==> src/rtl/mem_access_ctrl.sv <==
// mem_access_ctrl: sequencing front-end for a single-port 32x8 data memory.
// It accepts load/store/fill/copy requests over a valid/ready handshake.
// Block operations are serialised one memory access per cycle.
//
// Ports:
//   Clk, Reset        clock (rising edge), asynchronous active-high reset
//   Req_valid/ready   request handshake; Req_ready is high only while idle
//   Req_op            00 load, 01 store, 10 fill, 11 copy
//   Req_addr/src/len  dst start, copy src start, byte count minus one
//   Req_data          store/fill byte
//   Rsp_valid         one-cycle completion pulse
//   Rsp_data          last loaded byte, held until the next load completes
//   Busy              high while a request is in progress
//   Mem_En/Address/Data_in  memory write enable, address and write data
//   Mem_Data_out      combinational memory read data
module mem_access_ctrl (
    input  logic       Clk,
    input  logic       Reset,
    input  logic       Req_valid,
    output logic       Req_ready,
    input  logic [1:0] Req_op,
    input  logic [4:0] Req_addr,
    input  logic [4:0] Req_src,
    input  logic [4:0] Req_len,
    input  logic [7:0] Req_data,
    output logic       Rsp_valid,
    output logic [7:0] Rsp_data,
    output logic       Busy,
    output logic       Mem_En,
    output logic [4:0] Mem_Address,
    output logic [7:0] Mem_Data_in,
    input  logic [7:0] Mem_Data_out
);

    localparam int unsigned AW = 5;
    localparam int unsigned DW = 8;

    localparam logic [1:0] OP_LOAD  = 2'b00;
    localparam logic [1:0] OP_STORE = 2'b01;
    localparam logic [1:0] OP_FILL  = 2'b10;
    localparam logic [1:0] OP_COPY  = 2'b11;

    typedef enum logic [2:0] {
        S_IDLE,
        S_LOAD,
        S_STORE,
        S_FILL,
        S_CP_RD,
        S_CP_WR,
        S_RESP
    } state_t;

    state_t          state_q, state_n;
    logic [AW-1:0]   dst_q, dst_n;
    logic [AW-1:0]   src_q, src_n;
    logic [AW-1:0]   cnt_q, cnt_n;
    logic [DW-1:0]   data_q, data_n;
    logic [DW-1:0]   buf_q, buf_n;
    logic [DW-1:0]   rsp_data_q, rsp_data_n;

    // State and datapath registers
    always_ff @(posedge Clk or posedge Reset) begin
        if (Reset) begin
            state_q    <= S_IDLE;
            dst_q      <= '0;
            src_q      <= '0;
            cnt_q      <= '0;
            data_q     <= '0;
            buf_q      <= '0;
            rsp_data_q <= '0;
        end else begin
            state_q    <= state_n;
            dst_q      <= dst_n;
            src_q      <= src_n;
            cnt_q      <= cnt_n;
            data_q     <= data_n;
            buf_q      <= buf_n;
            rsp_data_q <= rsp_data_n;
        end
    end

    // Next-state, register updates and memory-port decode
    always_comb begin
        state_n     = state_q;
        dst_n       = dst_q;
        src_n       = src_q;
        cnt_n       = cnt_q;
        data_n      = data_q;
        buf_n       = buf_q;
        rsp_data_n  = rsp_data_q;
        Mem_En      = 1'b0;
        Mem_Address = dst_q;
        Mem_Data_in = data_q;
        Rsp_valid   = 1'b0;

        case (state_q)
            S_IDLE: begin
                if (Req_valid) begin
                    dst_n  = Req_addr;
                    src_n  = Req_src;
                    cnt_n  = Req_len;
                    data_n = Req_data;
                    case (Req_op)
                        OP_LOAD:  state_n = S_LOAD;
                        OP_STORE: state_n = S_STORE;
                        OP_FILL:  state_n = S_FILL;
                        OP_COPY:  state_n = S_CP_RD;
                        default:  state_n = S_IDLE;
                    endcase
                end
            end
            S_LOAD: begin
                rsp_data_n = Mem_Data_out;
                state_n    = S_RESP;
            end
            S_STORE: begin
                Mem_En  = 1'b1;
                state_n = S_RESP;
            end
            S_FILL: begin
                Mem_En = 1'b1;
                if (cnt_q == '0) begin
                    state_n = S_RESP;
                end else begin
                    dst_n = dst_q + AW'(1);
                    cnt_n = cnt_q - AW'(1);
                end
            end
            S_CP_RD: begin
                // Read in its own cycle so it sees every earlier write of this copy
                Mem_Address = src_q;
                buf_n       = Mem_Data_out;
                state_n     = S_CP_WR;
            end
            S_CP_WR: begin
                Mem_En      = 1'b1;
                Mem_Data_in = buf_q;
                if (cnt_q == '0) begin
                    state_n = S_RESP;
                end else begin
                    src_n   = src_q + AW'(1);
                    dst_n   = dst_q + AW'(1);
                    cnt_n   = cnt_q - AW'(1);
                    state_n = S_CP_RD;
                end
            end
            S_RESP: begin
                Rsp_valid = 1'b1;
                state_n   = S_IDLE;
            end
            default: state_n = S_IDLE;
        endcase
    end

    assign Req_ready = (state_q == S_IDLE);
    assign Busy      = (state_q != S_IDLE);
    assign Rsp_data  = rsp_data_q;

endmodule

==> config.mk <==
export PLATFORM = asap7
export DESIGN_NAME = mem_access_ctrl
export DESIGN_NICKNAME = d
export VERILOG_FILES = /design/src/rtl/mem_access_ctrl.sv
export SDC_FILE = /design/constraint.sdc
export NUM_CORES = 1
export LEC_CHECK = 0
export BUFFER_PORTS_ARGS = -buffer_cell BUFx2_ASAP7_75t_R
export CAP_MARGIN = 20
export CORE_AREA = 1.5 1.5 10.7 10.9
export CORNER = BC
export DETAILED_ROUTE_END_ITERATION = 16
export DIE_AREA = 0 0 12.2 12.4
export GPL_TIMING_DRIVEN = 0
export PLACE_DENSITY = 0.76
export SLEW_MARGIN = 20
export SYNTH_ARGS = -nofsm -noshare
export SYNTH_HDL_FRONTEND = slang
export SYNTH_SLANG_ARGS = --single-unit
==> constraint.sdc <==
# times in ps, capacitances in fF
create_clock -name Clk -period 200 [get_ports Clk]
set_clock_uncertainty 5 [all_clocks]
set_input_delay 10 -clock Clk [delete_from_list [all_inputs] [get_ports Clk]]
set_output_delay 10 -clock Clk [all_outputs]
set_load 1 [all_outputs]
# --- Word level (Yosys, flattened, before mapping) ---
# Cells that the tools add are included.
totals:
  in_bits: 36
  out_inout_bits: 25
  wordCells: 54
  ff_bits: 42
op_classes:
  reduce_logical: 13
  muxes: 18
  add_sub_neg: 3
  n_eq_ne: 13
ops:
  columns: ["cell", "count"]
  rows:
  - ["5-bit two-way mux", 7]
  - ["5-bit one-hot mux with 2 select lines", 3]
  - ["3-bit one-hot mux with 5 select lines", 1]
  - ["3-bit one-hot mux with 4 select lines", 1]
  - ["5-bit by 1-bit adder with 5-bit output (second input constant)", 2]
  - ["3-bit equality test (second input constant)", 3]
  - ["8-bit two-way mux", 1]
  - ["2-bit inequality test (second input constant)", 4]
  - ["3-bit by 2-bit equality test with 1-bit output (second input constant)", 2]
  - ["3-bit two-way mux", 2]
  - ["3-bit AND reduction", 2]
  - ["5-bit logical NOT", 1]
  - ["5-bit by 1-bit subtractor with 5-bit output (second input constant)", 1]
  - ["2-bit equality test (second input constant)", 2]
  - ["2-bit AND reduction", 2]
  - ["2-bit nonzero test", 2]
  - ["2-bit OR reduction", 2]
  - ["3-bit by 1-bit equality test with 1-bit output (second input constant)", 1]
  - ["3-bit logical NOT", 1]
  - ["3-bit nonzero test", 1]
  - ["3-bit OR reduction", 1]
  - ["2-bit by 1-bit equality test with 1-bit output (second input constant)", 1]
  - ["2-bit logical NOT", 1]
  - ["1-bit two-way mux", 2]
  - ["2-bit two-way mux", 1]

# --- Logic depth before layout (Yosys ltp) ---
# Gate-level depths: netlist (run 1).
depth:
  ltp_word: 4
  mapped_depth: 7
  ltp_nobuf: 5

# --- Worst setup path before layout (run 1) ---
# No wires, ideal clock.
synth_path:
  path_kind: "flip-flop to flip-flop"
  from: "reg cnt_q[0]"
  to: "reg cnt_q[2]"
  required_time_ps: 180.3
  stages_incl_launch_ff: 6
  synth_period_minus_slack_ps: 179.8
  setup_ps: 14.7
  t_arrival_ps: 160.1
  slack_ps: 20.2
  cell_sequence: "DFFASRHQNx1 AND5x2 OR3x1 BUFx6f NAND2x2 AO22x2"
synth_via:
  elab_chain_cells: 3
synth_rtl:
  columns: ["item", "line_no", "text"]
  rows:
  - ["start, declared", "56", "logic [AW-1:0] cnt_q, cnt_n;"]
  - ["start signal, assigned", "75", "cnt_q <= cnt_n;"]
  - ["5-bit by 1-bit subtractor with 5-bit output / 5-bit logical NOT (equally long branches)", null, null]
  - ["5-bit two-way mux / 2-bit inequality test (equally long branches)", null, null]
  - ["5-bit one-hot mux with 2 select lines / 3-bit AND reduction (equally long branches)", null, null]
# Several ways; a longest one is shown, not always the timed one. The select of a mux whose other input is x is not followed.
# A chain may end at the register's enable or synchronous reset.

# --- Final worst setup path (run 1) ---
layout_path:
  from: "reg state_q[2]"
  to: "out Mem_Data_in[3]"
layout_via:
  elab_chain_cells: 2
layout_rtl:
  columns: ["item", "line_no", "text"]
  rows:
  - ["start, declared", "53", "state_t state_q, state_n;"]
  - ["start signal, assigned", "72", "state_q <= state_n;"]
  - ["3-bit equality test", "96", "case (state_q)"]
  - ["8-bit two-way mux", "96", null]
  - ["end, declared", "31", "output logic [7:0] Mem_Data_in,"]
# Every way passes these cells.

==> impl_metrics.ini, run 1 <==
[outcome]
status = complete, but fails checks
violations = negative setup slack

[clock_tree]
cts_tree = built
clkSinkCount = 42
clk_path_buf_depth = 2
clk_latency_ps = 42
cts-buffers-inserted = 5
cts_root_buf = BUFx2
htreeDepth = 2
path_clk_slew_ps = 32

[pwr]
p_int_w = 0.001707
ir_drop_v = 0.01323
p_per_area_mw_per_mm2 = 45860
switching_share_pct = 36.89
power_leakage_nw = 35.46
pwr-share-clk_pct = 7.2
switchingPower_w = 0.0009978
p_comb_share_pct = 66.5
seqPwrFrac_pct = 26.3
fin_total_pwr_w = 0.002705

[timing]
setup-violations-final = 31
fin_crit_sh_pct = 105.3
rsz0062_at_grt = true
fmax_mhz = 4748
holdWs_ps = 1.127
relSlewSlack_pct = 67.00
finalHoldViolations = 0
slew_viol_final = 0
timing.final.ws_setup_ps = -10.63
fin_crit_ps = 210.6
tightest_slew_ps = 105.6

[yosys]
synth_area_leaders = DFFASRHQNx1 (43%), OA21x2 (9.5%), NAND2x1 (6.7%), AO21x1 (4.1%), AND2x2 (3.3%)
syn_avg_cell_area_sq_um = 0.1444
ys_ff_latch = 42
synth_top_area_share_pct = 43.42
yosysSeqAreaShare_pct = 43.42
syn_area_sq_um = 36.67
synthDistinctLibCells = 38
ys_warn_count = 1
syn_inst = 254
yosys.area.top_type = DFFASRHQNx1

[floorplanning]
num_rows = 34
die_y_um = 12.40
ios = 61
core-area_sq_um = 84.27
die_w_um = 12.20
initial_utilization_pct = 43.51
dieArea_sq_um = 151.3

[place]
io_buffers = 60
gp_congestion = 0.5306
dp.cells = 425
dp_hpwl_um = 620.2

[drt]
drtIter0Drc = 106
wl_per_cell_um = 1.674
route.detailed.drc = 0
ant_nets = 0
via_count = 3383
avgViaCountPerCell = 5.956
first_pass_iters = 3
drt_wl_total_um = 951

[grt]
grt_usage_pct = 7.323
m4_usage_pct = 2.095
globalRoutem3Util_pct = 15.30
overflow = 0
grt_max_degree = 16
m2_usage_pct = 15.78
grt_pass1_vias = 3145
grt_pass1_wl_um = 1470
top_usage_layer = M2

[hold_path]
hold_path.class = input pin to flip-flop

[finish]
drive_gt1_share_pct = 59.40
n_fill_cell = 395
finalNetCount = 535
stdcell_count = 568
n_antenna_cell = 0
area_delta_synth_final_pct = 60.83

[worst_setup_path]
cp_max_fo = 6
critPathKind = flip-flop to output port
start_kind = flip-flop
cp-end-kind = output port
critPathRequiredTime_ps = 185
crit_arrival_ps = 196

[job]
drv_cap = 0
-- through the flow --
step	instance area (sq um)	util, %	setup TNS [ps]	setup WS, ps
finish	58.98	69.98	-132.3	-10.63
CTS	55.19	65.48	-79.76	-7.348
floorplan	38.46	-	0	20.23
detailed placement	45.17	53.60	0	4.873
global placement	44.82	53.18	0	4.809
global route	58.98	69.98	-310.7	-16.45
-- logic make-up (layout without fill, tap and decap cells) --
group / after synthesis / after routing / synth area share, %
XOR/XNOR: 2 / 2 / 0.9145
AND/OR/NAND/NOR: 77 / 78 / 20.00
other: 1 / 42 / 0.1193
flip-flops: 42 / 42 / 43.42
buffers and inverters: 45 / 249 / 8.469
AO/OA/AOI/OAI: 87 / 87 / 27.08
-- layout by cell type, fill, tap and decap left out, drive strengths merged, types with 3 or more instances in the layout --
master and instances:
OR4 3, BUF 218, DFFASRHQN 42, AND2 14, NOR2 9, AOI21 9, AOI22 4, AO21 17
TIEHI 42, INV 31, AO222 4, OR3 5, AO22 9, AND3 10, OAI21 3, OA21 34
NAND2 31
-- area by class of cell --
type / instances / area, sq um / share of cell area [%]
buffer: 15 / 2.318 / 3.931
clock buffer: 6 / 0.5978 / 1.014
clock inverter: 2 / 0.1895 / 0.3214
inverter: 29 / 1.443 / 2.447
multi-input combinational: 167 / 18.41 / 31.22
sequential: 42 / 15.92 / 27.00
tap: 68 / 1.983 / 3.362
tie: 42 / 1.837 / 3.115
timing repair buffer: 197 / 16.27 / 27.59
-- power by group through the flow --
stage / logic, W / registers (W) / clock network [W]
2_1_floorplan: 0.00104 / 0.000696 / 0
3_5_place_dp: 0.00129 / 0.000714 / 0
6_report: 0.00180 / 0.000711 / 0.000194
4_1_cts: 0.00157 / 0.000706 / 0.000193
5_1_grt: 0.00187 / 0.000721 / 0.000204
3_3_place_gp: 0.00127 / 0.000711 / 0
-- layer usage --
layer / wire length [um] / share of wire (%)
M3: 479 / 50
M6: 0 / 0
M4: 95 / 10
M5: 42 / 4.4
M2: 333 / 35
M7: 0 / 0
-- registers in the layout, summed over array words and instances, names as in the netlist --
signal / cells
buf_q: 8
data_q: 8
src_q: 5
state_q: 3
Rsp_data: 8
dst_q: 5
cnt_q: 5
-- critical path, stage by stage, from the launching register on --
cell,delay [ps]
DFFASRHQNx1,51
BUFx6f,19
INVx4,6
AND3x4,24
BUFx6f,16
AND2x4,15
AOI21x1,6
BUFx3,14
-- path summary, 6_finish.rpt --
path                                  from        endpoint  slack, ps  cells past startpoint
max                             state_q[2]  Mem_Data_in[3]        -11                      7
min                        Mem_Data_out[6]     Rsp_data[6]          1                      4
max reg2reg                     state_q[0]       data_q[3]         -5                      8
min reg2reg                       cnt_q[4]        cnt_q[4]         37                      1
max in group asynchronous            Reset       data_q[2]        122                      5
min in group asynchronous            Reset       data_q[4]          4                      4
-- Yosys cell counts, drive strengths merged --
library cell	n
AND2	14
AND3	10
AND4	1
AND5	2
AO21	17
AO22	9
AO221	1
AO222	4
AO32	1
AOI21	9
AOI211	2
AOI22	4
BUF	16
DFFASRHQN	42
INV	29
NAND2	30
NOR2	9
NOR3	1
OA21	34
OA22	1
OA33	1
OAI21	3
OAI22	1
OR2	2
OR3	5
OR4	3
TIEHI	1
XNOR2	1
XOR2	1
-- repair_timing --
| action | 4_1_cts | 5_1_grt |
|---|---|---|
| resized for setup | 42 | 25 |
| setup endpoints to repair | 13 | 28 |
| hold endpoints to repair | 55 | 6 |
| hold buffers | 83 | 5 |
| gates cloned | 2 | 5 |
| pin swaps | 4 | 12 |
| setup buffers | 19 | 24 |
(Power assumes the default switching activity.)
==> inputs of run 2 (changes only) <==
--- a/config.mk
+++ b/config.mk
@@ -7,12 +7,12 @@
 export LEC_CHECK = 0
 export BUFFER_PORTS_ARGS = -buffer_cell BUFx2_ASAP7_75t_R
 export CAP_MARGIN = 20
-export CORE_AREA = 1.5 1.5 10.7 10.9
+export CORE_AREA = 1.5 1.5 9.8 10
 export CORNER = BC
 export DETAILED_ROUTE_END_ITERATION = 16
-export DIE_AREA = 0 0 12.2 12.4
+export DIE_AREA = 0 0 11.3 11.5
 export GPL_TIMING_DRIVEN = 0
-export PLACE_DENSITY = 0.76
+export PLACE_DENSITY = 0.89
 export SLEW_MARGIN = 20
 export SYNTH_ARGS = -nofsm -noshare
 export SYNTH_HDL_FRONTEND = slang
==> constraint.sdc (replaced) <==
# times in ps, capacitances in fF
create_clock -name Clk -period 200 [get_ports Clk]
set_clock_uncertainty 5 [all_clocks]
set_input_delay 30 -clock Clk [delete_from_list [all_inputs] [get_ports Clk]]
set_output_delay 30 -clock Clk [all_outputs]
set_load 1 [all_outputs]
==> run 2 against run 1 <==
The flow still finishes with violations (negative setup slack). Maximum frequency shrank 8.6%. Critical endpoint is now Mem_Data_in[4]. Clock-buffer cell count shrank 1. Sequential power grew 0.6%. Hold slack gained 2.1 ps. Wire length grew 2.4%. First-iteration DRC count grew 36%.
==> impl_metrics.ini, run 2 (synthesized netlist as in run 1, its figures left out) <==
[floorplanning]
num_rows = 31
initial_utilization_pct = 53.03
die_y_um = 11.50
die_w_um = 11.30
ios = 61
core-area_sq_um = 69.15
dieArea_sq_um = 130.0

[place]
io_buffers = 60
gp_congestion = 0.5284
placed_cell_area_sq_um = 45.08
dp_slack_ps = -13.87
dp.cells = 419
dp_hpwl_um = 617.5

[finish]
mostFrequentLayoutCells = BUFx2 (73), DFFASRHQNx1 (42), TIEHIx1 (42)
fin_area_sq_um = 53.45
n_antenna_cell = 0
n_fill_cell = 277
layout_commonest_cell = BUFx2
finalNetCount = 458
area_delta_synth_final_pct = 45.76
drive_gt1_share_pct = 52.25
stdcell_count = 485
final-seq-area_sq_um = 15.92
multiInputGateArea_sq_um = 18.62

[pwr]
ir_drop_v = 0.01147
p_per_area_mw_per_mm2 = 48420
power_leakage_nw = 31.90

[clock_tree]
path_clk_slew_ps = 34
cts_tree = built
clk_path_buf_depth = 2
cts_root_buf = BUFx2
clk_latency_ps = 42
htreeDepth = 2
cts-buffers-inserted = 5
clkSinkCount = 42

[worst_setup_path]
ff2ff_setup_slack_ps = -15
reg2reg_from = state_q[2]
critPathKind = flip-flop to output port
critPathRequiredTime_ps = 165
cp-end-kind = output port
crit_arrival_ps = 195
r2r_cells = 8
start_kind = flip-flop
timing.rr.end = src_q[1]
cp_max_fo = 4

[timing]
fin_crit_sh_pct = 115.2
holdWs_ps = 3.192
fmax_mhz = 4340
fin_crit_ps = 230.4
setup-violations-final = 37
timing.final.ws_setup_ps = -30.42
finalHoldViolations = 0
slew_viol_final = 0
rsz0062_at_grt = true
relSlewSlack_pct = 75.69
tightest_slew_ps = 77.81

[drt]
drtIter0Drc = 144
wl_per_cell_um = 2.008
drt_wl_total_um = 974
via_count = 3189
route.detailed.drc = 0
ant_nets = 0
avgViaCountPerCell = 6.575
first_pass_iters = 4

[outcome]
status = complete, but fails checks
violations = negative setup slack

[grt]
m2_usage_pct = 18.58
top_usage_layer = M2
grt_usage_pct = 8.407
grt_pass1_wl_um = 1410
grt_max_degree = 18
m4_usage_pct = 2.228
globalRoutem3Util_pct = 17.31
grt_pass1_vias = 2852
overflow = 0

[job]
drv_cap = 0

[hold_path]
hp-start = Req_addr[1]
min_to = dst_q[1]
hold_depth = 4
hold_path.class = input pin to flip-flop
==> run 2: cell count changes in the layout (fill, tap and decap cells not counted), sizes merged <==
cell | previous run | this run
BUF | 218 | 139
NAND2 | 31 | 32
CKINVDC | 0 | 1
==> run 2: layer usage <==
metal | wire length (um) | vias up | share of wire (%)
M1 | - | 1162 | -
M2 | 312 | 1697 | 32
M3 | 509 | 282 | 52
M4 | 111 | 48 | 11
M5 | 41 | 0 | 4.2
M6 | 0 | 0 | 0
M7 | 0 | - | 0
==> run 2: metrics by stage <==
stage	setup TNS, ps	power (W)	util [%]
floorplan	0	0.001738	-
global placement	-86.25	0.001976	64.56
detailed placement	-87.65	0.002002	65.19
CTS	-464.4	0.002439	74.07
global route	-762.6	0.002660	77.29
finish	-620.8	0.002588	77.29
==> run 2: timing repair <==
action,in CTS,in global routing
hold endpoints to repair,41,0
setup endpoints to repair,16,38
gates resized for setup,51,29
hold buffers,24,0
setup buffers,23,9
pin swaps,9,18
cloned,1,5
==> run 2: final cells by class <==
type / instances / area share (%)
clock buffer: 5 / 0.6819
tap: 62 / 3.382
clock inverter: 3 / 0.9274
buffer: 14 / 3.628
multi-input combinational: 168 / 34.83
timing repair buffer: 120 / 20.59
sequential: 42 / 29.79
inverter: 29 / 2.728
tie: 42 / 3.437
==> run 2: worst max path at each step <==
stage / startpoint / to / cells past startpoint
2_1_floorplan: state_q[2] / Mem_Data_in[0] / 6
3_3_place_gp: state_q[2] / Mem_Data_in[4] / 7
3_5_place_dp: state_q[2] / Mem_Data_in[6] / 7
4_1_cts: state_q[2] / Mem_Data_in[3] / 7
5_1_grt: state_q[2] / Mem_Data_in[0] / 6
6_report: state_q[2] / Mem_Data_in[4] / 6
==> run 2: where the power goes <==
group	internal (W)	leakage, nW	switching [W]	total (W)
registers	0.000550	5.02	0.000165	0.000715
logic	0.000989	26.4	0.000712	0.00170
clock network	0.0000468	0.442	0.000124	0.000171
total	0.00159	31.9	0.00100	0.00259
==> run 2: critical path: stages, from the launching register on <==
cell,delay (ps)
DFFASRHQNx1,51
BUFx6f,19
BUFx6f,13
OR3x1,25
BUFx3,20
AOI21x1,10
BUFx3,14
==> inputs of run 3 (changes only) <==
--- a/config.mk
+++ b/config.mk
@@ -5,7 +5,7 @@
 export SDC_FILE = /design/constraint.sdc
 export NUM_CORES = 1
 export LEC_CHECK = 0
-export BUFFER_PORTS_ARGS = -buffer_cell BUFx2_ASAP7_75t_R
+export BUFFER_PORTS_ARGS = -buffer_cell BUFx4_ASAP7_75t_R
 export CAP_MARGIN = 20
 export CORE_AREA = 1.5 1.5 9.8 10
 export CORNER = BC
==> run 3 against run 2 <==
Sequential power grew 0.8%. Final cell count shrank 2.9%. Clock power shrank 7%. Clock-buffer cell count grew 1. The flow still finishes with violations (negative setup slack). Critical path type unchanged. Setup slack lost 3.9 ps. Critical path depth grew 1.
==> impl_metrics.ini, run 3 (synthesized netlist as in run 1, its figures left out) <==
[finish]
final-seq-area_sq_um = 15.92
n_fill_cell = 278
layout_commonest_cell = BUFx4
fin_area_sq_um = 54.09
mostFrequentLayoutCells = BUFx4 (43), DFFASRHQNx1 (42), TIEHIx1 (42)
finalNetCount = 444
area_delta_synth_final_pct = 47.51
multiInputGateArea_sq_um = 18.56
drive_gt1_share_pct = 51.10
n_antenna_cell = 0

[timing]
slew_viol_final = 0
relSlewSlack_pct = 80.56
timing.final.ws_setup_ps = -34.34
fmax_mhz = 4267
tightest_slew_ps = 62.21
fin_crit_ps = 234.3
finalHoldViolations = 0
rsz0062_at_grt = true
fin_crit_sh_pct = 117.2
setup-violations-final = 38

[clock_tree]
path_clk_slew_ps = 30
htreeDepth = 2
cts_tree = built
cts_root_buf = BUFx2
clk_latency_ps = 42
clk_path_buf_depth = 2
cts-buffers-inserted = 5
clkSinkCount = 42

[grt]
overflow = 0
grt_usage_pct = 8.585
grt_pass1_vias = 2868
grt_max_degree = 19
grt_pass1_wl_um = 1434

[drt]
route.detailed.drc = 0
wl_per_cell_um = 2.113
ant_nets = 0
drt_wl_total_um = 995
first_pass_iters = 4
via_count = 3142
wl_m2_um = 299
m4_length_um = 121
avgViaCountPerCell = 6.671
dr_wl_m3_um = 533
drtIter0Drc = 56

[worst_setup_path]
r2r_cells = 9
timing.rr.end = cnt_q[2]
cp_slowest_stage_delay_ps = 51
path_buf_inv = 4
cp-end-kind = output port
crit_top_cell = BUFx6f
cpMaxStageDelayCell = DFFASRHQNx1
path_cells = BUFx6f -> INVx4 -> AND3x4 -> BUFx6f -> AND2x4 -> AOI21x1 -> BUFx4f
reg2reg_from = state_q[1]
critical-path-top-delay-family = buffers and inverters
start_kind = flip-flop
crit_arrival_ps = 199
critPathRequiredTime_ps = 165
critPathKind = flip-flop to output port
ff2ff_setup_slack_ps = -19
cp_max_fo = 8

[floorplanning]
num_rows = 31
ios = 61
die_w_um = 11.30
die_y_um = 11.50
dieArea_sq_um = 130.0
initial_utilization_pct = 53.03
core-area_sq_um = 69.15

[hold_path]
hp-start = Mem_Data_out[3]
hold_path.class = input pin to flip-flop
min_to = Rsp_data[3]
hold_depth = 2

[outcome]
status = complete, but fails checks
violations = negative setup slack

[pwr]
p_int_w = 0.001679
pwr-share-clk_pct = 5.9
p_per_area_mw_per_mm2 = 49850
power_leakage_nw = 32.80
ir_drop_v = 0.01019
seqPwrFrac_pct = 26.8
fin_total_pwr_w = 0.002697
p_comb_share_pct = 67.4
switching_share_pct = 37.74
switchingPower_w = 0.001018

[place]
io_buffers = 60
dp_hpwl_um = 626.5
gp_congestion = 0.5308
placed_cell_area_sq_um = 46.83

[job]
drv_cap = 0
-- run 3: power groups by stage --
| stage | Clock (W) | Sequential, W | Combinational [W] |
|---|---|---|---|
| finish | 0.000159 | 0.000721 | 0.00182 |
| floorplan | 0 | 0.000696 | 0.00104 |
| global placement | 0 | 0.000712 | 0.00135 |
| detailed placement | 0 | 0.000714 | 0.00138 |
| CTS | 0.000154 | 0.000706 | 0.00169 |
| global route | 0.000167 | 0.000729 | 0.00187 |
-- run 3: worst max path at each step --
stage	start	cells past startpoint	end
after floorplan	state_q[2]	6	Mem_Data_in[0]
after global routing	state_q[2]	7	Mem_Data_in[6]
after detailed placement	state_q[2]	7	Mem_Data_in[0]
after global placement	state_q[2]	7	Mem_Data_in[4]
after CTS	state_q[1]	7	Mem_Data_in[0]
final	state_q[2]	7	Mem_Data_in[6]
-- run 3: layer usage --
| layer | GRT usage (%) | part of all wire, % | vias to the layer above |
|---|---|---|---|
| M4 | 2.637 | 12 | 48 |
| M3 | 18.37 | 54 | 308 |
| M5 | 2.889 | 4.1 | 0 |
| M7 | 0 | 0 | - |
| M2 | 17.79 | 30 | 1653 |
| M1 | - | - | 1133 |
| M6 | 0 | 0 | 0 |
-- run 3: repair_timing --
action                                  4_1_cts  5_1_grt
hold buffers                                  2       10
hold endpoints to repair                      8       12
setup buffers                                24        7
gates cloned                                  1        3
endpoints found under the setup margin       17       40
pin swaps                                     7       16
gates resized for setup                      67       20
-- run 3: area by class of cell --
class	count	share of cell area (%)
buffer	14	3.747
clock buffer	6	0.8086
clock inverter	2	0.2965
inverter	29	2.668
multi-input combinational	166	34.31
sequential	42	29.43
tap	62	3.342
tie	42	3.396
timing repair buffer	108	21.99
-- run 3: stage by stage --
step                      worst slack (ps)  hold slack (ps)  utilization [%]  setup TNS (ps)  cells
after floorplan                      12.51            27.92                -               0    295
after global placement              -19.04            37.18            67.09          -126.5    417
after detailed placement            -18.27            37.58            67.72          -127.6    419
after CTS                           -26.73           0.8405            74.93          -438.6    453
after global routing                -41.44           -1.407            78.22          -881.4    471
final                               -34.34            1.075            78.22          -704.7    471
